Note: the PDK is modified. The flow below ran on IHP SG13G2 with a modified .lib file, in which the cells' delays, pin capacitances and power were randomly rescaled. The results are therefore not those of the original IHP SG13G2. The other PDK files (.lef, .gds, wire RC) are unchanged.

--- src/rtl/vga_timing_pkg.sv ---
// Shared VGA timing constants (640x480@60) and the decoder lock-FSM encoding.
// Both the timing decoder and any VGA sync generator draw from this package.
package vga_timing_pkg;

  localparam int VGA_H_TOTAL  = 800;
  localparam int VGA_H_SYNC   = 96;
  localparam int VGA_H_BACK   = 48;
  localparam int VGA_H_ACTIVE = 640;

  localparam int VGA_V_TOTAL  = 525;
  localparam int VGA_V_SYNC   = 2;
  localparam int VGA_V_BACK   = 33;
  localparam int VGA_V_ACTIVE = 480;

  typedef enum logic [1:0] {
    ST_SEARCH  = 2'd0,
    ST_MEASURE = 2'd1,
    ST_LOCKED  = 2'd2
  } vga_state_e;

endpackage

--- src/rtl/vga_edge_detect.sv ---
// Rising-edge detector: one previous-sample register and a combinational
// rise strobe that is high in the cycle the input first reads 1.
module vga_edge_detect (
  input  logic clk,
  input  logic rst,
  input  logic sig_i,
  output logic rise_o
);

  logic sig_q;

  // Remember last cycle's level of the sync input.
  always_ff @(posedge clk or posedge rst) begin
    if (rst) sig_q <= 1'b0;
    else     sig_q <= sig_i;
  end

  assign rise_o = sig_i & ~sig_q;

endmodule

--- src/rtl/vga_timing_decoder.sv ---
// VGA timing decoder: measures incoming hs/vs against the expected timing,
// locks after LOCK_FRAMES consecutive good frames, and produces registered
// counters, visible-pixel strobe and pixel coordinates.
module vga_timing_decoder
  import vga_timing_pkg::*;
#(
  parameter int H_TOTAL     = VGA_H_TOTAL,
  parameter int H_SYNC      = VGA_H_SYNC,
  parameter int H_BACK      = VGA_H_BACK,
  parameter int H_ACTIVE    = VGA_H_ACTIVE,
  parameter int V_TOTAL     = VGA_V_TOTAL,
  parameter int V_SYNC      = VGA_V_SYNC,
  parameter int V_BACK      = VGA_V_BACK,
  parameter int V_ACTIVE    = VGA_V_ACTIVE,
  parameter int LOCK_FRAMES = 2
) (
  input  logic       clk,
  input  logic       rst,
  input  logic       hs,
  input  logic       vs,
  output logic [9:0] h_cnt,
  output logic [9:0] v_cnt,
  output logic       de,
  output logic [9:0] x,
  output logic [9:0] y,
  output logic       locked,
  output logic [7:0] err_cnt
);

  localparam logic [10:0] H_TOTAL_W = 11'(H_TOTAL);
  localparam logic [10:0] V_TOTAL_W = 11'(V_TOTAL);
  localparam logic [9:0]  H_START   = 10'(H_SYNC + H_BACK);
  localparam logic [9:0]  H_END     = 10'(H_SYNC + H_BACK + H_ACTIVE);
  localparam logic [9:0]  V_START   = 10'(V_SYNC + V_BACK);
  localparam logic [9:0]  V_END     = 10'(V_SYNC + V_BACK + V_ACTIVE);
  localparam logic [7:0]  LOCK_N    = 8'(LOCK_FRAMES);

  function automatic logic [9:0] sat_inc10(input logic [9:0] v);
    return (v == 10'h3FF) ? v : v + 10'd1;
  endfunction

  function automatic logic [7:0] sat_inc8(input logic [7:0] v);
    return (v == 8'hFF) ? v : v + 8'd1;
  endfunction

  logic       hs_rise, vs_rise;
  vga_state_e state_q, state_d;
  logic [9:0] h_cnt_q, h_cnt_d, v_cnt_q, v_cnt_d, x_q, x_d, y_q, y_d;
  logic [7:0] gcnt_q, gcnt_d, err_q, err_d;
  logic       pend_q, pend_d, first_q, first_d, bad_seen_q, bad_seen_d;
  logic       de_q, de_d, locked_q, locked_d;
  logic       frame_start, line_bad, frame_good;

  vga_edge_detect u_hs_edge (.clk(clk), .rst(rst), .sig_i(hs), .rise_o(hs_rise));
  vga_edge_detect u_vs_edge (.clk(clk), .rst(rst), .sig_i(vs), .rise_o(vs_rise));

  // Counters, pending-frame flag and line/frame measurement.
  always_comb begin
    frame_start = hs_rise & (pend_q | vs_rise);
    // The first line after reset or after dropping to SEARCH has no valid start.
    line_bad    = hs_rise & ~first_q & (({1'b0, h_cnt_q} + 11'd1) != H_TOTAL_W);
    frame_good  = (({1'b0, v_cnt_q} + 11'd1) == V_TOTAL_W) & ~bad_seen_q & ~line_bad;
    h_cnt_d     = hs_rise ? 10'd0 : sat_inc10(h_cnt_q);
    v_cnt_d     = v_cnt_q;
    if (frame_start)  v_cnt_d = 10'd0;
    else if (hs_rise) v_cnt_d = sat_inc10(v_cnt_q);
    pend_d      = frame_start ? 1'b0 : (pend_q | vs_rise);
    bad_seen_d  = frame_start ? 1'b0 : (bad_seen_q | line_bad);
  end

  // Lock FSM: next state, good-frame counter, error counter, exemption flag.
  always_comb begin
    state_d = state_q;
    gcnt_d  = gcnt_q;
    err_d   = err_q;
    first_d = hs_rise ? 1'b0 : first_q;
    case (state_q)
      ST_SEARCH: begin
        if (frame_start) begin
          state_d = ST_MEASURE;
          gcnt_d  = 8'd0;
        end
      end
      ST_MEASURE: begin
        if (frame_start) begin
          if (frame_good) begin
            gcnt_d = gcnt_q + 8'd1;
            if (gcnt_q + 8'd1 == LOCK_N) state_d = ST_LOCKED;
          end else begin
            gcnt_d = 8'd0;
          end
        end
      end
      ST_LOCKED: begin
        if (line_bad || (frame_start && !frame_good)) begin
          state_d = ST_SEARCH;
          err_d   = sat_inc8(err_q);
          first_d = 1'b1;
        end
      end
      default: state_d = ST_SEARCH;
    endcase
  end

  // Visible-region decode from next-cycle counters so outputs stay registered.
  always_comb begin
    locked_d = (state_d == ST_LOCKED);
    de_d     = locked_d && (h_cnt_d >= H_START) && (h_cnt_d < H_END) &&
               (v_cnt_d >= V_START) && (v_cnt_d < V_END);
    x_d      = 10'd0;
    y_d      = 10'd0;
    if (de_d) begin
      x_d = h_cnt_d - H_START;
      y_d = v_cnt_d - V_START;
    end
  end

  // FSM state register.
  always_ff @(posedge clk or posedge rst) begin
    if (rst) state_q <= ST_SEARCH;
    else     state_q <= state_d;
  end

  // Counter, flag and output registers.
  always_ff @(posedge clk or posedge rst) begin
    if (rst) begin
      h_cnt_q    <= 10'd0;
      v_cnt_q    <= 10'd0;
      pend_q     <= 1'b0;
      first_q    <= 1'b1;
      bad_seen_q <= 1'b0;
      gcnt_q     <= 8'd0;
      err_q      <= 8'd0;
      de_q       <= 1'b0;
      x_q        <= 10'd0;
      y_q        <= 10'd0;
      locked_q   <= 1'b0;
    end else begin
      h_cnt_q    <= h_cnt_d;
      v_cnt_q    <= v_cnt_d;
      pend_q     <= pend_d;
      first_q    <= first_d;
      bad_seen_q <= bad_seen_d;
      gcnt_q     <= gcnt_d;
      err_q      <= err_d;
      de_q       <= de_d;
      x_q        <= x_d;
      y_q        <= y_d;
      locked_q   <= locked_d;
    end
  end

  assign h_cnt   = h_cnt_q;
  assign v_cnt   = v_cnt_q;
  assign de      = de_q;
  assign x       = x_q;
  assign y       = y_q;
  assign locked  = locked_q;
  assign err_cnt = err_q;

endmodule
--- config.mk ---
export PLATFORM = ihp-sg13g2
export DESIGN_NAME = vga_timing_decoder
export DESIGN_NICKNAME = d
export VERILOG_FILES = /design/src/rtl/vga_timing_pkg.sv /design/src/rtl/vga_edge_detect.sv /design/src/rtl/vga_timing_decoder.sv
export SDC_FILE = /design/constraint.sdc
export NUM_CORES = 1
export LEC_CHECK = 0
export ABC_AREA = 1
export ABC_CLOCK_PERIOD_IN_PS = 1350
export BUFFER_PORTS_ARGS = -buffer_cell sg13g2_buf_2
export CAP_MARGIN = 40
export CORE_MARGIN = 20
export CORE_UTILIZATION = 51
export DETAILED_ROUTE_END_ITERATION = 8
export LIB_FILES = /design/modified/sg13g2_stdcell_typ_1p20V_25C.lib
export PLACE_DENSITY = 0.78
export SLEW_MARGIN = 40
export SYNTH_ARGS = -nofsm -noshare
export SYNTH_HDL_FRONTEND = slang
export SYNTH_SLANG_ARGS = --single-unit
--- constraint.sdc ---
create_clock -name clk -period 1.35 [get_ports clk]
set_input_delay 0.135 -clock clk [delete_from_list [all_inputs] [get_ports clk]]
set_output_delay 0.135 -clock clk [all_outputs]
set_load 0.01 [all_outputs]
--- ihp-sg13g2_excerpts/config.mk ---
# Excerpt of ihp-sg13g2/config.mk
# The design's config.mk overrides what is set with ?=.
export DONT_USE_CELLS += \
sg13g2_lgcp_1 \
sg13g2_sighold \
sg13g2_slgcp_1 \
sg13g2_dfrbp_2
export MIN_ROUTING_LAYER    ?= Metal2
export MAX_ROUTING_LAYER    ?= Metal5
--- ihp-sg13g2_excerpts/tech.lef ---
# Excerpt of ihp-sg13g2/lef/sg13g2_tech.lef
LAYER Metal1
  TYPE ROUTING ;
  DIRECTION HORIZONTAL ;
  PITCH 0.42 ;
  WIDTH 0.16 ;
END Metal1
LAYER Metal2
  TYPE ROUTING ;
  DIRECTION VERTICAL ;
  PITCH 0.48 ;
  WIDTH 0.20 ;
END Metal2
LAYER Metal3
  TYPE ROUTING ;
  DIRECTION HORIZONTAL ;
  PITCH 0.42 ;
  WIDTH 0.20 ;
END Metal3
LAYER Metal4
  TYPE ROUTING ;
  DIRECTION VERTICAL ;
  PITCH 0.48 ;
  WIDTH 0.20 ;
END Metal4
LAYER Metal5
  TYPE ROUTING ;
  DIRECTION HORIZONTAL ;
  PITCH 0.42 ;
  WIDTH 0.20 ;
END Metal5
# Excerpt of ihp-sg13g2/lef/sg13g2_stdcell.lef
SITE CoreSite
  CLASS CORE ;
  SIZE 0.48 BY 3.78 ;
END CoreSite
--- ihp-sg13g2_excerpts/setRC.tcl ---
# Excerpt of ihp-sg13g2/setRC.tcl
# Resistance in kohm and capacitance in pF, per um of wire. Final timing uses extracted values instead.
set_layer_rc -layer Metal2 -resistance 2.53519E-03 -capacitance 1.69121E-04
set_layer_rc -layer Metal3 -resistance 1.54329E-03 -capacitance 1.82832E-04
set_layer_rc -layer Metal4 -resistance 6.31424E-04 -capacitance 1.66454E-04
set_layer_rc -layer Metal5 -resistance 6.84051E-04 -capacitance 8.57431E-05
set_wire_rc -signal -resistance 2.07259E-03 -capacitance 1.73072E-04
set_wire_rc -clock -resistance 2.48603E-03 -capacitance 1.44812E-04
--- ihp-sg13g2_excerpts/modified/cells.lib ---
/* modified .lib: these are not the original PDK's values */
/* Excerpt of the modified library that the flow read. Cells: for some kinds of gate, the type with
   the most instances after synthesis of run 1. It also covers part of the worst setup path after
   synthesis of run 1. Delay tables are given for some arcs of that path, cut to the rows and
   columns near its slews and loads. Further tables are examples, with their first few index points
   only. Other cells, attributes and tables are omitted. */
/* /design/modified/sg13g2_stdcell_typ_1p20V_25C.lib (modified) */
library (sg13g2_stdcell_typ_1p20V_25C) {
  delay_model : table_lookup;
  capacitive_load_unit (1,pf);
  leakage_power_unit : "1pW";
  time_unit : "1ns";
  voltage_unit : "1V";
  nom_voltage : 1.2;
  power_lut_template (POWER_7x7ds1) {
    variable_1 : input_transition_time;
    variable_2 : total_output_net_capacitance;
  }
  lu_table_template (TIMING_DELAY_7x7ds1) {
    variable_1 : input_net_transition;
    variable_2 : total_output_net_capacitance;
  }
  power_lut_template (passive_POWER_7x1ds1) {
    variable_1 : input_transition_time;
  }
  cell (sg13g2_a21o_1) {
    area : 12.7008;
    cell_leakage_power : 270.686;
    pin (X) {
      direction : "output";
      function : "((A1*A2)+B1)";
      max_capacitance : 0.3;
      timing () {
        related_pin : "A1";
        timing_sense : positive_unate;
        timing_type : combinational;
        cell_rise (TIMING_DELAY_7x7ds1) {
          index_1 ("0.0186, 0.0966, 0.174");
          index_2 ("0.001, 0.0234");
          values ( \
            "0.0815764, 0.152975", \
            "0.117809, 0.189334", \
            "0.143488, 0.216146" \
          );
        }
      }
    }
    pin (A1) {
      direction : "input";
      capacitance : 0.00271758;
      rise_capacitance : 0.00270998;
      fall_capacitance : 0.00272519;
    }
    pin (A2) {
      direction : "input";
      capacitance : 0.00280734;
      rise_capacitance : 0.00285139;
      fall_capacitance : 0.00276328;
    }
    pin (B1) {
      direction : "input";
      capacitance : 0.00263163;
      rise_capacitance : 0.00269596;
      fall_capacitance : 0.00256731;
    }
  }
  cell (sg13g2_and3_1) {
    area : 12.7008;
    cell_leakage_power : 233.193;
    pin (X) {
      direction : "output";
      function : "(A*B*C)";
      max_capacitance : 0.3;
      timing () {
        related_pin : "A";
        timing_sense : positive_unate;
        timing_type : combinational;
        cell_rise (TIMING_DELAY_7x7ds1) {
          index_1 ("0.0186, 0.0966");
          index_2 ("0.001, 0.0234");
          values ( \
            "0.0692233, 0.127441", \
            "0.093709, 0.15232" \
          );
        }
      }
    }
    pin (A) {
      direction : "input";
      capacitance : 0.00306822;
      rise_capacitance : 0.00305961;
      fall_capacitance : 0.00307682;
    }
    pin (B) {
      direction : "input";
      capacitance : 0.00304244;
      rise_capacitance : 0.0030934;
      fall_capacitance : 0.00299147;
    }
    pin (C) {
      direction : "input";
      capacitance : 0.0030522;
      rise_capacitance : 0.0031177;
      fall_capacitance : 0.0029867;
    }
  }
  cell (sg13g2_buf_4) {
    area : 14.5152;
    cell_leakage_power : 391.331;
    pin (X) {
      direction : "output";
      function : "A";
      max_capacitance : 1.2;
      timing () {
        related_pin : "A";
        timing_sense : positive_unate;
        timing_type : combinational;
        cell_fall (TIMING_DELAY_7x7ds1) {
          index_1 ("0.0186, 0.0966");
          index_2 ("0.001, 0.0936, 0.156");
          values ( \
            "0.0624446, 0.126646, 0.162059", \
            "0.0998451, 0.165055, 0.200625" \
          );
        }
      }
    }
    pin (A) {
      direction : "input";
      capacitance : 0.00525705;
      rise_capacitance : 0.00548006;
      fall_capacitance : 0.00503406;
    }
  }
  cell (sg13g2_dfrbpq_1) {
    area : 48.9888;
    cell_leakage_power : 939.349;
    pin (Q) {
      direction : "output";
      function : "IQ";
      max_capacitance : 0.3;
      timing () {
        related_pin : "CLK";
        timing_sense : non_unate;
        timing_type : rising_edge;
        cell_rise (TIMING_DELAY_7x7ds1) {
          index_1 ("0.0186, 0.0966");
          index_2 ("0.001, 0.0234");
          values ( \
            "0.0984766, 0.13958", \
            "0.122146, 0.163612" \
          );
        }
      }
    }
    pin (CLK) {
      direction : "input";
      capacitance : 0.00332362;
      rise_capacitance : 0.00356322;
      fall_capacitance : 0.00304408;
      internal_power () {
        rise_power (passive_POWER_7x1ds1) {
          index_1 ("0.0186, 0.0966");
          values ( \
            "0.0082851, 0.00799537" \
          );
        }
      }
    }
    pin (D) {
      direction : "input";
      capacitance : 0.00170354;
      rise_capacitance : 0.00169144;
      fall_capacitance : 0.00171566;
    }
    pin (RESET_B) {
      direction : "input";
      capacitance : 0.00610399;
      rise_capacitance : 0.00611591;
      fall_capacitance : 0.00609406;
    }
    ff (IQ,IQN) {
      clear : "RESET_B'";
      clocked_on : "CLK";
      next_state : "D";
    }
  }
  cell (sg13g2_inv_1) {
    area : 5.4432;
    cell_leakage_power : 112.776;
    pin (Y) {
      direction : "output";
      function : "!(A)";
      max_capacitance : 0.3;
      timing () {
        related_pin : "A";
        timing_sense : negative_unate;
        timing_type : combinational;
        cell_fall (TIMING_DELAY_7x7ds1) {
          index_1 ("0.0186, 0.0966");
          index_2 ("0.001, 0.0234");
          values ( \
            "0.0165036, 0.059883", \
            "0.0329379, 0.0978155" \
          );
        }
      }
      internal_power () {
        related_pin : "A";
        rise_power (POWER_7x7ds1) {
          index_1 ("0.0186, 0.0966, 0.174");
          index_2 ("0.001, 0.0234");
          values ( \
            "0.00138172, 0.0017768", \
            "0.00138131, 0.00155687", \
            "0.00154827, 0.00150619" \
          );
        }
      }
    }
    pin (A) {
      direction : "input";
      capacitance : 0.00389973;
      rise_capacitance : 0.00397011;
      fall_capacitance : 0.00382937;
    }
  }
  cell (sg13g2_nand2_1) {
    area : 7.2576;
    cell_leakage_power : 106.432;
    pin (Y) {
      direction : "output";
      function : "!(A*B)";
      max_capacitance : 0.3;
      timing () {
        related_pin : "A";
        timing_sense : negative_unate;
        timing_type : combinational;
        cell_rise (TIMING_DELAY_7x7ds1) {
          index_1 ("0.0186, 0.0966, 0.174");
          index_2 ("0.001, 0.0234");
          values ( \
            "0.0149939, 0.0573278", \
            "0.0288457, 0.0854786", \
            "0.0357583, 0.107783" \
          );
        }
      }
      internal_power () {
        related_pin : "B";
        rise_power (POWER_7x7ds1) {
          index_1 ("0.0186, 0.0966");
          index_2 ("0.001, 0.0234, 0.039");
          values ( \
            "0.0012468, 0.0013411, 0.00132532", \
            "0.00114929, 0.00125409, 0.00125741" \
          );
        }
      }
    }
    pin (A) {
      direction : "input";
      capacitance : 0.00328996;
      rise_capacitance : 0.00333751;
      fall_capacitance : 0.00324241;
    }
    pin (B) {
      direction : "input";
      capacitance : 0.00339506;
      rise_capacitance : 0.00352947;
      fall_capacitance : 0.00326063;
    }
  }
  cell (sg13g2_nor2_2) {
    area : 10.8864;
    pin (Y) {
      direction : "output";
      function : "!(A+B)";
      max_capacitance : 0.3;
      timing () {
        related_pin : "A";
        timing_sense : negative_unate;
        timing_type : combinational;
        cell_rise (TIMING_DELAY_7x7ds1) {
          index_1 ("0.0186, 0.0966, 0.174");
          index_2 ("0.001, 0.0234");
          values ( \
            "0.0370309, 0.0998308", \
            "0.0589644, 0.128684", \
            "0.070115, 0.151086" \
          );
        }
      }
      timing () {
        related_pin : "B";
        timing_sense : negative_unate;
        timing_type : combinational;
        cell_rise (TIMING_DELAY_7x7ds1) {
          index_1 ("0.0186, 0.0966, 0.174");
          index_2 ("0.001, 0.0234, 0.039");
          values ( \
            "0.0291972, 0.0933582, 0.136276", \
            "0.0484898, 0.125247, 0.169129", \
            "0.0584172, 0.151916, 0.199679" \
          );
        }
      }
    }
    pin (A) {
      direction : "input";
      capacitance : 0.00574529;
      rise_capacitance : 0.00570002;
      fall_capacitance : 0.00579055;
    }
    pin (B) {
      direction : "input";
      capacitance : 0.00554828;
      rise_capacitance : 0.00569361;
      fall_capacitance : 0.00540293;
    }
  }
  cell (sg13g2_nor2b_1) {
    area : 9.072;
    cell_leakage_power : 179.756;
    pin (Y) {
      direction : "output";
      function : "!(A+!B_N)";
      max_capacitance : 0.3;
    }
    pin (A) {
      direction : "input";
      capacitance : 0.00289425;
      rise_capacitance : 0.00296741;
      fall_capacitance : 0.00282108;
    }
    pin (B_N) {
      direction : "input";
      capacitance : 0.00224327;
      rise_capacitance : 0.00227317;
      fall_capacitance : 0.00221338;
    }
  }
  cell (sg13g2_o21ai_1) {
    area : 9.072;
    cell_leakage_power : 173.497;
    pin (Y) {
      direction : "output";
      function : "!((A1+A2)*B1)";
      max_capacitance : 0.3;
      timing () {
        related_pin : "A1";
        timing_sense : negative_unate;
        timing_type : combinational;
        cell_rise (TIMING_DELAY_7x7ds1) {
          index_1 ("0.0186, 0.0966, 0.174");
          index_2 ("0.001, 0.0234");
          values ( \
            "0.0768677, 0.257171", \
            "0.109651, 0.294437", \
            "0.130967, 0.32633" \
          );
        }
      }
    }
    pin (A1) {
      direction : "input";
      capacitance : 0.0032704;
      rise_capacitance : 0.00336025;
      fall_capacitance : 0.00318055;
    }
    pin (A2) {
      direction : "input";
      capacitance : 0.00324038;
      rise_capacitance : 0.00342171;
      fall_capacitance : 0.00305905;
    }
    pin (B1) {
      direction : "input";
      capacitance : 0.00311334;
      rise_capacitance : 0.00320063;
      fall_capacitance : 0.00302605;
    }
  }
  cell (sg13g2_tielo) {
    area : 7.2576;
    cell_leakage_power : 68.8391;
    pin (L_LO) {
      direction : "output";
      function : "0";
    }
  }
  cell (sg13g2_xnor2_1) {
    area : 14.5152;
    cell_leakage_power : 239.563;
    pin (Y) {
      direction : "output";
      function : "!(A^B)";
      max_capacitance : 0.3;
      timing () {
        related_pin : "A";
        timing_sense : non_unate;
        timing_type : combinational;
        cell_rise (TIMING_DELAY_7x7ds1) {
          index_1 ("0.0186, 0.0966");
          index_2 ("0.001, 0.0234, 0.039");
          values ( \
            "0.0630995, 0.216241, 0.320563", \
            "0.0950478, 0.253556, 0.3583" \
          );
        }
      }
    }
    pin (A) {
      direction : "input";
      capacitance : 0.00550935;
      rise_capacitance : 0.00554188;
      fall_capacitance : 0.00547683;
    }
    pin (B) {
      direction : "input";
      capacitance : 0.00498654;
      rise_capacitance : 0.00500742;
      fall_capacitance : 0.00496567;
    }
  }
}
# results with the modified .lib
; ---- Word-level counts from Yosys, hierarchy flattened
; Index checks and enable logic that the tools add are counted.
[op_classes]
addsub = 8
magnitude_cmp = 4
eq_ne = 11
n_mux = 22
bitwise = 15
n_reduce_logical = 11
[op_table]
columns = cell, count
row1 = 10-bit 2-to-1 mux, 7
row2 = 8-bit 2-to-1 mux, 3
row3 = "10-bit by 1-bit adder with 11-bit output, second input constant", 2
row4 = "10-bit by 1-bit adder with 10-bit output, second input constant", 2
row5 = "10-bit == test, second input constant", 2
row6 = "10-bit < comparator, second input constant", 2
row7 = "8-bit by 1-bit adder with 8-bit output, second input constant", 2
row8 = 8-bit one-hot mux with 2 select lines, 1
row9 = "11-bit by 10-bit == test with 1-bit output, second input constant", 1
row10 = "11-bit by 10-bit != test with 1-bit output, second input constant", 1
row11 = "10-bit by 6-bit greater-or-equal comparator with 1-bit output, second input constant", 1
row12 = "10-bit by 8-bit greater-or-equal comparator with 1-bit output, second input constant", 1
row13 = 2-bit 2-to-1 mux, 5
row14 = "10-bit by 6-bit subtractor with 10-bit output, second input constant", 1
row15 = "10-bit by 8-bit subtractor with 10-bit output, second input constant", 1
row16 = "8-bit by 2-bit == test with 1-bit output, second input constant", 1
row17 = "8-bit == test, second input constant", 1
row18 = 1-bit bitwise AND, 7
row19 = 1-bit inverter, 6
row20 = 2-bit one-hot mux with 3 select lines, 1
row21 = 3-bit AND reduction, 2
row22 = 1-bit logical AND, 5
row23 = 1-bit 2-to-1 mux, 5
row24 = "2-bit == test, second input constant", 2
row25 = 7 further kinds, 9
[totals]
ff_bits = 65
output_inout_bits = 50

; ---- Depth between registers and ports, before layout
; Gate-level depths: netlist of run 1.
[depth]
ltp_word = 17
depth_mapped = 18
depth_no_buf = 17

; ---- Modules after synthesis
; A second synthesis of run 1 with hierarchy kept.
[hier_totals]
hier_cells = 429
area_unflattened_um2 = 5998.4
[by_module_without_submodules]
columns = mod, instances, cells_each, area_each_um2
row1 = vga_timing_decoder, 1, 421, 5853.3
row2 = vga_edge_detect, 2, 4, 72.6

; ---- Least setup slack after synthesis of run 1
; OpenSTA, ideal clock, no wires.
[synth_path]
kind = register to register
start = register v_cnt_q[1], in the netlist v_cnt[1]
end = register x_q[0], in the netlist x[0]
t_arrival_ns = 1.147
required_ns = 1.275
slack_ns = 0.128
path_stages_with_launch = 16
path_buffers = 1
cell_sequence = dfrbpq_1 > inv_2 > nor2_2 > nand3_1 > nor2_2 > nand4_1 > nand2_1 > nand2_2 > nand3_1 > inv_1 > nand2b_2 > nand2_2 > nand4_1 > nand3_1 > buf_4 > nor2b_2
[synth_via]
elab_chain_len = 15
word_cells_on_any_way = 24
cone_classes = 2 x add/sub / 2 x order compare / 3 x eq/ne / 8 x mux / 2 x bitwise / 7 x reduce/logical
[synth_rtl]
columns = item, line_no
row1 = "start, declared", vga_timing_decoder.sv:48  ; logic [9:0] h_cnt_q, h_cnt_d, v_cnt_q, v_cnt_d, x_q, x_d, y_q, y_d;
row2 = "start signal, assigned", vga_timing_decoder.sv:140  ; v_cnt_q <= v_cnt_d;
row3 = 10-bit by 1-bit adder with 11-bit output, vga_timing_decoder.sv:62  ; frame_good = (({1'b0, v_cnt_q} + 11'd1) == V_TOTAL_W) & ~bad_seen_q & ~line_bad;
row4 = 11-bit by 10-bit == test with 1-bit output, vga_timing_decoder.sv:62
row5 = 1-bit bitwise AND (2 in a row), vga_timing_decoder.sv:62
row6 = 1-bit zero test, vga_timing_decoder.sv:95  ; if (line_bad || (frame_start && !frame_good)) begin
row7 = 1-bit logical AND, vga_timing_decoder.sv:95
row8 = 1-bit logical OR, vga_timing_decoder.sv:95
row9 = 2-bit 2-to-1 mux, vga_timing_decoder.sv:95
row10 = 2-bit one-hot mux with 3 select lines, vga_timing_decoder.sv:77  ; case (state_q)
row11 = 2-bit == test, vga_timing_decoder.sv:107  ; locked_d = (state_d == ST_LOCKED);
row12 = 1-bit logical AND (3 in a row), vga_timing_decoder.sv:108  ; de_d = locked_d && (h_cnt_d >= H_START) && (h_cnt_d < H_END) &&
row13 = 1-bit logical AND *, vga_timing_decoder.sv:109  ; (v_cnt_d >= V_START) && (v_cnt_d < V_END);
row14 = 10-bit 2-to-1 mux *, vga_timing_decoder.sv:112  ; if (de_d) begin
row15 = via x_d[0], vga_timing_decoder.sv:48
row16 = "end signal, assigned", vga_timing_decoder.sv:135  ; x_q <= 10'd0;
row17 = "end signal, assigned", vga_timing_decoder.sv:147  ; x_q <= x_d;
row18 = "end, declared", vga_timing_decoder.sv:48
; Mark *: on every way through the listed nets, which the timed path passes. The rest lies on a longest branch.
; A chain may end at the register's enable or synchronous reset.

; ---- Final worst setup path of run 1
[layout_path]
start = register gcnt_q[2]
end = register x_q[9], in the netlist x[9]
[layout_via]
elab_chain_len = 12
[layout_rtl]
columns = item, line_no
row1 = "start, declared", vga_timing_decoder.sv:49  ; logic [7:0] gcnt_q, gcnt_d, err_q, err_d;
row2 = "start signal, assigned", vga_timing_decoder.sv:144  ; gcnt_q <= gcnt_d;
row3 = 8-bit by 1-bit adder with 8-bit output, vga_timing_decoder.sv:88  ; if (gcnt_q + 8'd1 == LOCK_N) state_d = ST_LOCKED;
row4 = 8-bit by 2-bit == test with 1-bit output, vga_timing_decoder.sv:88
row5 = 2-bit 2-to-1 mux, vga_timing_decoder.sv:88
row6 = 2-bit 2-to-1 mux, vga_timing_decoder.sv:86  ; if (frame_good) begin
row7 = 2-bit 2-to-1 mux, vga_timing_decoder.sv:85  ; if (frame_start) begin
row8 = 2-bit one-hot mux with 3 select lines, vga_timing_decoder.sv:77
row9 = 2-bit == test, vga_timing_decoder.sv:107
row10 = via locked_d, vga_timing_decoder.sv:51  ; logic de_q, de_d, locked_q, locked_d;
row11 = 1-bit logical AND (3 in a row), vga_timing_decoder.sv:108
row12 = 1-bit logical AND, vga_timing_decoder.sv:109
row13 = 10-bit 2-to-1 mux, vga_timing_decoder.sv:112
row14 = via x_d[9], vga_timing_decoder.sv:48
; The timed path passes the listed nets, and every way through them passes these cells.

; ---- Cells and area after synthesis of run 1, for the excerpt's cell types
[synth_cells_by_type]
columns = cell_type, count, area_um2
row1 = nand2_1, 103, 747.5
row2 = inv_1, 69, 375.6
row3 = dfrbpq_1, 63, 3086.3
row4 = o21ai_1, 21, 190.5
row5 = nor2b_1, 16, 145.2
row6 = xnor2_1, 10, 145.2
row7 = a21o_1, 9, 114.3
row8 = buf_4, 3, 43.5
row9 = nor2_2, 3, 32.7
row10 = and3_1, 1, 12.7
row11 = tielo, 1, 7.3
row12 = other types (15), 90, 881.8
row13 = all cells, 389, 5782.5

; ---- Slew, load and delay along the worst setup path after synthesis of run 1
; OpenSTA, ideal clock, no wires.
[synth_path_start]
kind = register to register
launch_clock_arrival_ns = 0.0000
[synth_path_arcs]
columns = cell_type, arc, edges, input_slew_ns, fanout, load_pF, arc_delay_ns, t_out_ns
row1 = dfrbpq_1, CLK to Q, rise to rise, 0.0000, 3, 0.0208, 0.1290, 0.1290
row2 = inv_2, A to Y, rise to fall, 0.0586, 3, 0.0171, 0.0417, 0.1707
row3 = nor2_2, A to Y, fall to rise, 0.0319, 4, 0.0137, 0.0771, 0.2478
row4 = nand3_1, A to Y, rise to fall, 0.0708, 4, 0.0151, 0.1002, 0.3481
row5 = nor2_2, B to Y, fall to rise, 0.0992, 6, 0.0186, 0.1096, 0.4576
row6 = nand4_1, A to Y, rise to fall, 0.0970, 6, 0.0195, 0.1565, 0.6142
row7 = nand2_1, A to Y, fall to rise, 0.1623, 2, 0.0101, 0.0631, 0.6772
row8 = nand2_2, B to Y, rise to fall, 0.0506, 4, 0.0140, 0.0482, 0.7254
row9 = nand3_1, A to Y, fall to rise, 0.0379, 4, 0.0155, 0.0500, 0.7755
row10 = inv_1, A to Y, rise to fall, 0.0561, 1, 0.0063, 0.0371, 0.8126
row11 = nand2b_2, B to Y, fall to rise, 0.0271, 1, 0.0065, 0.0201, 0.8327
row12 = nand2_2, A to Y, rise to fall, 0.0211, 6, 0.0193, 0.0454, 0.8781
row13 = nand4_1, A to Y, fall to rise, 0.0457, 1, 0.0035, 0.0290, 0.9071
row14 = nand3_1, C to Y, rise to fall, 0.0309, 2, 0.0101, 0.0768, 0.9839
row15 = buf_4, A to X, fall to fall, 0.0700, 10, 0.0530, 0.1235, 1.1074
row16 = nor2b_2, A to Y, fall to rise, 0.0552, 1, 0.0017, 0.0400, 1.1474
[synth_capture]
t_arrival_ns = 1.1474
required_ns = 1.2750
slack_ns = 0.1275

# results with the modified .lib
==> results of run 1 <==
-- final cells by class --
| cell class | count | area, µm² |
|---|---|---|
| Sequential cell | 63 | 3095 |
| Multi-Input combinational cell | 248 | 2304 |
| Timing Repair Buffer | 114 | 1052 |
| Clock buffer | 18 | 401.0 |
| Tie cell | 1 | 7.258 |
| Fill cell | 543 | 3574 |
| Inverter | 70 | 391.9 |
-- sequential cells by signal, summed over array words and instances, names as in the netlist, 8 cells and up --
register	flops
x	10
gcnt_q	8
err_cnt	8
v_cnt	10
y	9
h_cnt	10
-- per-layer routing --
| metal | track usage [%] | up-vias | part of all wire [%] |
|---|---|---|---|
| Metal1 | - | 1511 | - |
| Metal2 | 19.50 | 1229 | 59 |
| Metal3 | 10.16 | 54 | 39 |
| Metal4 | 0 | 0 | 2.5 |
| Metal5 | 0 | - | 0 |
-- metrics by stage --
stage | instance area [µm²] | cells
global placement | 6555 | 482
global route | 7252 | 514
finish | 7252 | 514
CTS | 7073 | 506
floorplan | 5782 | 389
detailed placement | 6555 | 482
-- repair_timing --
action                                  CTS  global route
gates cloned                              0             0
pin swaps                                 6            11
hold buffers                              2             0
endpoints found under the setup margin   24            34
endpoints found under the hold margin     3             0
gates resized for setup                   7            30
setup buffers                             4             8
-- cells by family after synthesis --
kind of cell / share of synthesized area [%]
and+or+nand+nor: 29.87
DFF: 53.37
other: 0.1255
AOI/OAI and AO/OA: 5.459
xor gates and xnor gates: 3.263
buffers and inverters: 7.907
-- worst max-delay path by stage --
stage / start / to / slack [ns]
2_1_floorplan: rst / bad_seen_q$_DFF_PP0_ / 0.06
3_3_place_gp: hs / x[0]$_DFF_PP0_ / -0.04
3_5_place_dp: hs / y[7]$_DFF_PP0_ / -0.11
4_1_cts: h_cnt[0]$_DFF_PP0_ / x[9]$_DFF_PP0_ / 0.0009
5_1_grt: v_cnt[4]$_DFF_PP0_ / y[1]$_DFF_PP0_ / -0.10
6_report: gcnt_q[2]$_DFFE_PP0P_ / x[9]$_DFF_PP0_ / -0.01
-- worst min-delay path: cells and delay by family --
kind / cells / cell delay (ns)
buf+inv: 3 / 0.23
-- cells in the mapped netlist --
cell type	number	share of area, %
sg13g2_nand2b_2	1	0.25
sg13g2_nand2_1	103	13
sg13g2_a22oi_1	1	0.19
sg13g2_nand2_2	4	0.75
sg13g2_buf_4	3	0.75
sg13g2_o21ai_1	21	3.3
sg13g2_xor2_1	3	0.75
sg13g2_inv_1	69	6.5
sg13g2_nor2b_1	16	2.5
sg13g2_buf_2	1	0.16
sg13g2_nor2_2	3	0.56
sg13g2_nand4_1	10	1.9
sg13g2_nor2_1	10	1.3
sg13g2_buf_1	3	0.38
sg13g2_inv_2	1	0.13
sg13g2_tielo	1	0.13
sg13g2_nor4_1	1	0.19
sg13g2_nor2b_2	10	2.2
sg13g2_nor3_1	7	1.1
sg13g2_nand3_1	25	3.9
sg13g2_xnor2_1	10	2.5
sg13g2_nand3b_1	1	0.22
sg13g2_and3_1	1	0.22
sg13g2_dfrbpq_1	63	53
sg13g2_nand2b_1	12	1.9
sg13g2_a21o_1	9	2.0
-- power by group --
part | switching [mW] | internal, mW | total, mW
registers | 0.0608 | 2.00 | 2.06
logic | 0.389 | 0.281 | 0.671
clock network | 0.607 | 0.578 | 1.19
total | 1.06 | 2.86 | 3.92
==> flow_summary.ini, run 1 <==
[run_status]
run_status = complete, but fails checks
violated_checks = fanout limit, setup timing

[worst_setup_path]
critical_path.top_delay_family = simple AND/OR/NAND/NOR gates
r2r-end = x[9]$_DFF_PP0_
cp_cell_sequence = nand3_1, nand2b_1, nor2_2, nand3_1, xnor2_1, nor2_1, nand3_1, nand2_2, nand2_2, inv_2, nand3_1, buf_8, buf_2, nor2b_1
setup.worst_path.end_class = flop
timing.rr.start = gcnt_q[2]$_DFFE_PP0P_
setup.reg_to_reg.worst_slack_ns = -0.01
cp.depth = 14
reg2regPathDepth = 14
crit_type = flop to flop
cp-start-kind = flop
path_max_fanout = 4
timing.critical_path.slowest_stage_cell = sg13g2_xnor2_1
critical_path_buf_inv_count = 3
critical_path_arrival_ns = 1.67
cpMostUsedCell = sg13g2_nand3_1
worst_ep_required_time_ns = 1.66
cp_slowest_stage_delay_ns = 0.17

[global_routing]
pin_count_of_the_biggest_net_entering_global_routing = 17
antenna_found_initial = 0
overflow_left_after_global_routing = 0
grt_pass1_wl_mm = 17.22
gr-usage-all-layers_pct = 7.123
grt_pass1_vias = 2819

[place]
dp_slack_ns = -0.1110
gp_routability_congestion = 0.5157
dp_hpwl_mm = 8.226
place.port_buffers = 52

[logic_synthesis]
syn_area_mm2 = 0.005782
postSynthCellCount = 389
synth_seq_area_share_pct = 53.37
ys_types = 26
synth.avg_cell_area_um2 = 14.87
ys_seq_elements = 63
synthesis.nets = 393
yosys_warnings = 1

[routing]
drc = 0
detail_route.wirelength.metal2_mm = 6.419
detail-route-antenna-nets = 0
detailedRoute.firstPassIterationCount = 4
vias = 2794
average_wire_per_standard_cell_um = 21.31
dr.first_iter.drc_count = 168
metal3RoutedLength_mm = 4.264
wl_metal4_um = 269
drt-vias-per-instance = 5.436
wirelength_mm = 10.95

[layout]
design.final.nets = 519
area_growth_syn_to_layout_pct = 25.42
antenna_cells = 0
mostFrequentLayoutCell = sg13g2_nand2_1
drive_above_1_share_pct = 25.68
top_library_cells_by_usage_in_the_layout_fill_and_taps_aside = 95 x sg13g2_nand2_1, 64 x sg13g2_inv_1, 60 x sg13g2_buf_2
utilization_pct = 66.99

[sta]
clock_skew_ns = 0.006877
relSlewSlack_pct = 89.47
drv_slew = 0
min_period_over_period_pct = 100.8
count_of_endpoints_failing_setup_in_the_final_report = 4
final.setup.tns_ns = -0.01774
drv_fanout = 1
minimum_clock_period_after_layout_ns = 1.361
max_freq_mhz = 734.5
worst-slew-pin-transition_ns = 0.2640
final-hold-violation-count = 0
final_critical_path_setup_slack_ns = -0.01141
rsz0062_at_grt = yes
hold-worst-slack_ns = 0.04443

[die]
number_of_tap_cells_added_at_floorplan = 0
fp.coreArea_mm2 = 0.01083
chipWidth_um = 146.5
effective_utilization_at_floorplan_pct = 53.41
row_count = 27
die-height_um = 146.5
die_area_mm2 = 0.02146
ioPinCount = 54

[pwr]
vdd_ir_drop_max_v = 0.005161
p_per_area_mw_per_mm2 = 539.9
leakage_nw = 347.9
total_power_mw = 3.916

[clock_tree]
cts_tree = built
cts-root-to-sink-buffers = 2
cts_max_level = 4
insertion_delay_ns = 0.39
cts_buffers = 17
clk_sinks = 63
cts.root.buffer_cell = sg13g2_buf_4
clk_transition_reported_paths_ns = 0.03

[hold_path]
holdCritPathClass = input port to asynchronous set/reset pin

[flow_run]
maxCapViolations = 0
(Power assumes the default switching activity.)
==> inputs of run 2 (changes only) <==
--- a/config.mk
+++ b/config.mk
@@ -13,7 +13,7 @@
 export CORE_UTILIZATION = 51
 export DETAILED_ROUTE_END_ITERATION = 8
 export LIB_FILES = /design/modified/sg13g2_stdcell_typ_1p20V_25C.lib
-export PLACE_DENSITY = 0.78
+export PLACE_DENSITY = 0.87
 export SLEW_MARGIN = 40
 export SYNTH_ARGS = -nofsm -noshare
 export SYNTH_HDL_FRONTEND = slang
# results with the modified .lib
==> flow_summary.ini, run 2 (synthesized netlist as in run 1, its figures left out) <==
[clock_tree]
clk_transition_reported_paths_ns = 0.03
cts_buffers = 17
clk_sinks = 63
cts_tree = built
cts_max_level = 4
insertion_delay_ns = 0.39
cts.root.buffer_cell = sg13g2_buf_4
cts-root-to-sink-buffers = 2

[routing]
drt-vias-per-instance = 5.548
vias = 2863
wirelength_mm = 11.37
detail_route.wirelength.metal2_mm = 6.631
dr.max_layer_used = Metal5
dr.first_iter.drc_count = 139
detailedRoute.firstPassIterationCount = 4
metal3RoutedLength_mm = 4.120
wl_metal4_um = 589
average_wire_per_standard_cell_um = 22.04
detail-route-antenna-nets = 0
drc = 0

[worst_setup_path]
critical_path_arrival_ns = 1.67
cp_slowest_stage_delay_ns = 0.15
setup.worst_path.end_class = flop
cpMostUsedCell = sg13g2_nand3_1
critical_path.top_delay_family = simple AND/OR/NAND/NOR gates
worst_ep_required_time_ns = 1.66
timing.critical_path.slowest_stage_cell = sg13g2_buf_2
cp-start-kind = flop
crit_type = flop to flop
critical_path_buf_inv_count = 4
cp_cell_sequence = nand2_2, nor2_2, nand3_1, nor2_2, buf_1, nand3_1, buf_1, nand3_1, nand3_1, nand2_1, inv_1, nand4_1, nand3_1, buf_2, nor2b_1
path_max_fanout = 7

[sta]
final_critical_path_setup_slack_ns = -0.01291
drv_fanout = 1
final-hold-violation-count = 0
drv_slew = 0
minimum_clock_period_after_layout_ns = 1.363
relSlewSlack_pct = 88.91
min_period_over_period_pct = 101.0
rsz0062_at_grt = yes
clock_skew_ns = 0.01043
count_of_endpoints_failing_setup_in_the_final_report = 5
worst-slew-pin-transition_ns = 0.2782
max_freq_mhz = 733.7

[pwr]
leakage_nw = 358.9
total_power_mw = 3.907
p_per_area_mw_per_mm2 = 543.4
vdd_ir_drop_max_v = 0.006024

[layout]
design.final.nets = 521
multi_input_comb_area_mm2 = 0.002297
utilization_pct = 66.42
filler_cell_count = 508
final-instance-count-excl-fill = 516
area_growth_syn_to_layout_pct = 24.35
mostFrequentLayoutCell = sg13g2_nand2_1
layout.area.seq_mm2 = 0.003099
antenna_cells = 0
postLayoutCellArea_mm2 = 0.007190
top_library_cells_by_usage_in_the_layout_fill_and_taps_aside = 94 x sg13g2_nand2_1, 65 x sg13g2_inv_1, 60 x sg13g2_buf_2
drive_above_1_share_pct = 24.81

[place]
post_dp_cell_area_mm2 = 0.006521
gp_routability_congestion = 0.4989
dp_hpwl_mm = 8.443
place.port_buffers = 52
dp.cells = 477

[global_routing]
antenna_found_initial = 0
gr-usage-all-layers_pct = 7.421
overflow_left_after_global_routing = 0
pin_count_of_the_biggest_net_entering_global_routing = 17
grt_pass1_vias = 2842
grt_pass1_wl_mm = 18.01

[run_status]
violated_checks = fanout limit, setup timing
run_status = complete, but fails checks

[die]
fp.coreArea_mm2 = 0.01083
chipWidth_um = 146.5
effective_utilization_at_floorplan_pct = 53.41
ioPinCount = 54
row_count = 27
die_area_mm2 = 0.02146
die-height_um = 146.5
number_of_tap_cells_added_at_floorplan = 0

[hold_path]
holdCritPathClass = input port to asynchronous set/reset pin

[flow_run]
maxCapViolations = 0
-- run 2: cell count changes in the layout (fill, tap and decap cells not counted), sizes merged --
cell / before / now
buf: 130 / 132
-- run 2: layer usage --
metal / vias up / track usage, %
Metal5: - / 0
Metal4: 3 / 0.1724
Metal3: 104 / 9.855
Metal2: 1248 / 21.12
Metal1: 1508 / -
-- run 2: layout make-up --
class,instances,share of cell area (%)
repair buffers,116,13.85
flip-flops and latches,63,43.10
multi-input cells,248,31.95
tie cells,1,0.1009
inverters,70,5.425
clock buffers,18,5.577
-- run 2: worst register-to-register path, delay by kind of cell (launching register included) --
kind | cells | stage delay, ns
AND/OR/NAND/NOR | 11 | 0.76
flip-flops | 1 | 0.13
buffers and inverters | 4 | 0.40
-- run 2: metrics by stage --
stage	hold WS (ns)	setup TNS (ns)	setup slack [ns]
floorplan	0.1553	0	0.06224
finish	0.01693	-0.03978	-0.01291
detailed placement	0.2086	-1.604	-0.1143
CTS	0.01056	0	0.001503
global placement	0.1928	0	0.01062
global route	0.007198	-2.928	-0.1282
-- run 2: what timing repair did --
action | in CTS | in global routing
hold buffers | 2 | 0
setup buffers | 12 | 10
pin swaps | 7 | 15
resized for setup | 12 | 19
setup endpoints to repair | 24 | 36
hold endpoints to repair | 3 | 0
cloned | 0 | 0
-- run 2: final timing paths --
check	start	to	slack [ns]	cells past startpoint
setup / recovery	v_cnt[3]$_DFF_PP0_	y[8]$_DFF_PP0_	-0.01	15
hold / removal	rst	v_cnt[2]$_DFF_PP0_	0.02	2
setup reg to reg	v_cnt[3]$_DFF_PP0_	y[8]$_DFF_PP0_	-0.01	15
hold reg to reg	gcnt_q[7]$_DFFE_PP0P_	gcnt_q[7]$_DFFE_PP0P_	0.22	2
max in group asynchronous	rst	h_cnt[2]$_DFF_PP0_	0.88	4
min in group clk	hs	first_q$_DFF_PP1_	0.14	5
-- run 2: power by group --
| part | internal (mW) | switching [mW] | total, mW |
|---|---|---|---|
| Clock | 0.578 | 0.609 | 1.19 |
| Sequential | 2.00 | 0.0720 | 2.07 |
| Combinational | 0.266 | 0.381 | 0.646 |
==> inputs of run 3 (changes only) <==
--- a/config.mk
+++ b/config.mk
@@ -13,8 +13,9 @@
 export CORE_UTILIZATION = 51
 export DETAILED_ROUTE_END_ITERATION = 8
 export LIB_FILES = /design/modified/sg13g2_stdcell_typ_1p20V_25C.lib
-export PLACE_DENSITY = 0.87
+export PLACE_DENSITY = 0.86
 export SLEW_MARGIN = 40
 export SYNTH_ARGS = -nofsm -noshare
 export SYNTH_HDL_FRONTEND = slang
+export SYNTH_HIERARCHICAL = 1
 export SYNTH_SLANG_ARGS = --single-unit
# results with the modified .lib
==> flow_summary.ini, run 3 <==
[run_status]
run_status = complete, but fails checks
violated_checks = fanout limit

[die]
row_count = 27
ioPinCount = 54
effective_utilization_at_floorplan_pct = 54.42
fp.coreArea_mm2 = 0.01102
die-height_um = 148.5
chipWidth_um = 148.5
number_of_tap_cells_added_at_floorplan = 0
die_area_mm2 = 0.02204

[place]
dp_hpwl_mm = 9.044
post_dp_cell_area_mm2 = 0.006789
gp_routability_congestion = 0.5009
place.port_buffers = 52
dp.cells = 521

[worst_setup_path]
critical_path_arrival_ns = 1.63
critical_path.top_delay_family = simple AND/OR/NAND/NOR gates
cp-start-kind = flop
setup.worst_path.end_class = flop
worst_ep_required_time_ns = 1.66
critical_path_buf_inv_count = 4
reg2regPathDepth = 15
setup.reg_to_reg.worst_slack_ns = 0.03
cpMostUsedCell = sg13g2_nand2_2
cp_cell_sequence = nand2_2, nor2_2, nand4_1, buf_1, nand2_1, nand2_2, nand2_2, buf_2, nand4_1, nand2b_1, nand2_2, nor2_2, buf_8, nand3_1, inv_1
timing.rr.start = h_cnt[1]$_DFF_PP0_
critical_path.startpoint = h_cnt[1]$_DFF_PP0_
cp.depth = 15
path_max_fanout = 8
timing.critical_path.slowest_stage_cell = sg13g2_nor2_2
r2r-end = y[3]$_DFF_PP0_
crit_type = flop to flop
cp_slowest_stage_delay_ns = 0.15
cp-endpoint = y[3]$_DFF_PP0_

[clock_tree]
cts_buffers = 17
cts.root.buffer_cell = sg13g2_buf_4
clk_sinks = 63
cts-root-to-sink-buffers = 2
cts_tree = built
insertion_delay_ns = 0.39
clk_transition_reported_paths_ns = 0.04
cts_max_level = 4

[sta]
worst-slew-pin-transition_ns = 0.2601
hold-worst-slack_ns = 0.07461
count_of_endpoints_failing_setup_in_the_final_report = 0
minimum_clock_period_after_layout_ns = 1.324
max_freq_mhz = 755.3
rsz0062_at_grt = yes
drv_fanout = 1
min_period_over_period_pct = 98.07
drv_slew = 0
clock_skew_ns = 0.006446
relSlewSlack_pct = 89.63
final-hold-violation-count = 0

[global_routing]
gr-usage-all-layers_pct = 7.282
antenna_found_initial = 0
grt_pass1_vias = 2916
grt_pass1_wl_mm = 18.01
overflow_left_after_global_routing = 0
pin_count_of_the_biggest_net_entering_global_routing = 17

[pwr]
p_per_area_mw_per_mm2 = 474.9
vdd_ir_drop_max_v = 0.007958
leakage_nw = 343.1
total_power_mw = 3.596

[logic_synthesis]
leading_area_contributor_after_synthesis = sg13g2_dfrbpq_1
synthTopCellsByArea = sg13g2_dfrbpq_1 51%, sg13g2_nand2_1 15%, sg13g2_inv_1 8.2%, sg13g2_nand3_1 7.0%, sg13g2_xnor2_1 2.4%
netlist_top_cells_count = 123 x sg13g2_nand2_1, 90 x sg13g2_inv_1, 63 x sg13g2_dfrbpq_1, 46 x sg13g2_nand3_1, 14 x sg13g2_o21ai_1
syn_area_mm2 = 0.005998
ys_dominant_reg_cell = sg13g2_dfrbpq_1
synthesis.nets = 433
ys_types = 25
postSynthCellCount = 429
synth_most_common_cell = sg13g2_nand2_1
synth.avg_cell_area_um2 = 13.98
yosys_warnings = 5
synth_seq_area_share_pct = 51.45
yosys.area.top_type_share_pct = 51.45
ys_seq_elements = 63

[layout]
final-instance-count-excl-fill = 566
postLayoutCellArea_mm2 = 0.007571
design.final.nets = 571
antenna_cells = 0
area_growth_syn_to_layout_pct = 26.23
top_library_cells_by_usage_in_the_layout_fill_and_taps_aside = 114 x sg13g2_nand2_1, 85 x sg13g2_inv_1, 63 x sg13g2_buf_2
mostFrequentLayoutCell = sg13g2_nand2_1
filler_cell_count = 532
drive_above_1_share_pct = 23.67

[routing]
detailedRoute.firstPassIterationCount = 4
vias = 3109
detail-route-antenna-nets = 0
dr.first_iter.drc_count = 192
wirelength_mm = 11.82
drt-vias-per-instance = 5.493
average_wire_per_standard_cell_um = 20.88
drc = 0

[hold_path]
holdCritPathClass = input port to flop

[flow_run]
maxCapViolations = 0
## run 3: cells by family (layout without fill, tap and decap cells)
group | Yosys count | count (layout) | share of synthesized area, %
AND/OR/NAND/NOR | 225 | 225 | 30.91
buffers and inverters | 102 | 239 | 10.04
flip-flops | 63 | 63 | 51.45
AO/OA/AOI/OAI | 23 | 23 | 3.842
XOR/XNOR | 15 | 15 | 3.630
other | 1 | 1 | 0.1210
## run 3: repair_timing
item,in CTS,in global routing
pin swaps,6,24
gates resized for setup,10,28
setup endpoints to repair,17,33
hold endpoints to repair,5,0
setup buffers,11,13
hold buffers,3,0
## run 3: final cells by class
type,count,area (µm²),share of cell area (%)
clock buffer,18,401.0,5.296
inverter,96,546.1,7.213
multi-input combinational,263,2350,31.03
sequential,63,3101,40.95
tie,1,7.258,0.09585
timing repair buffer,125,1167,15.41
## run 3: metal layers
metal	routed length, µm	vias to the layer above	global-route usage [%]
Metal5	0	-	0
Metal1	-	1635	-
Metal4	866	0	0.4651
Metal2	6239	1340	19.15
Metal3	4712	134	10.62
## run 3: stage by stage
step,setup TNS (ns),util [%],worst slack [ns]
2_1_floorplan,0,-,0.05425
3_3_place_gp,-0.4745,61.60,-0.03345
3_5_place_dp,-1.338,61.60,-0.09557
4_1_cts,0,66.88,0.006377
5_1_grt,-1.094,68.69,-0.07587
6_report,0,68.69,0.02609
## run 3: report_power, final
part / switching, mW / internal, mW / total, mW
Combinational: 0.252 / 0.123 / 0.376
Sequential: 0.0628 / 1.97 / 2.03
Clock: 0.611 / 0.578 / 1.19
## run 3: worst min-delay path by stage
stage | from | endpoint | slack (ns) | cells after the start
floorplan | hs | u_hs_edge/sig_q$_DFF_PP0_ | 0.16 | 0
global placement | err_cnt[4]$_DFFE_PP0P_ | err_cnt[4]$_DFFE_PP0P_ | 0.19 | 2
detailed placement | err_cnt[4]$_DFFE_PP0P_ | err_cnt[4]$_DFFE_PP0P_ | 0.20 | 2
CTS | hs | v_cnt[6]$_DFF_PP0_ | 0.05 | 6
global route | hs | v_cnt[6]$_DFF_PP0_ | 0.08 | 6
finish | hs | v_cnt[6]$_DFF_PP0_ | 0.07 | 6
## run 3: worst min-delay path, cell delays in order
cell	delay, ns
sg13g2_buf_2	0.07
sg13g2_inv_2	0.02
sg13g2_nor2_2	0.04
sg13g2_inv_1	0.07
sg13g2_nand2_1	0.04
sg13g2_nand2_1	0.05
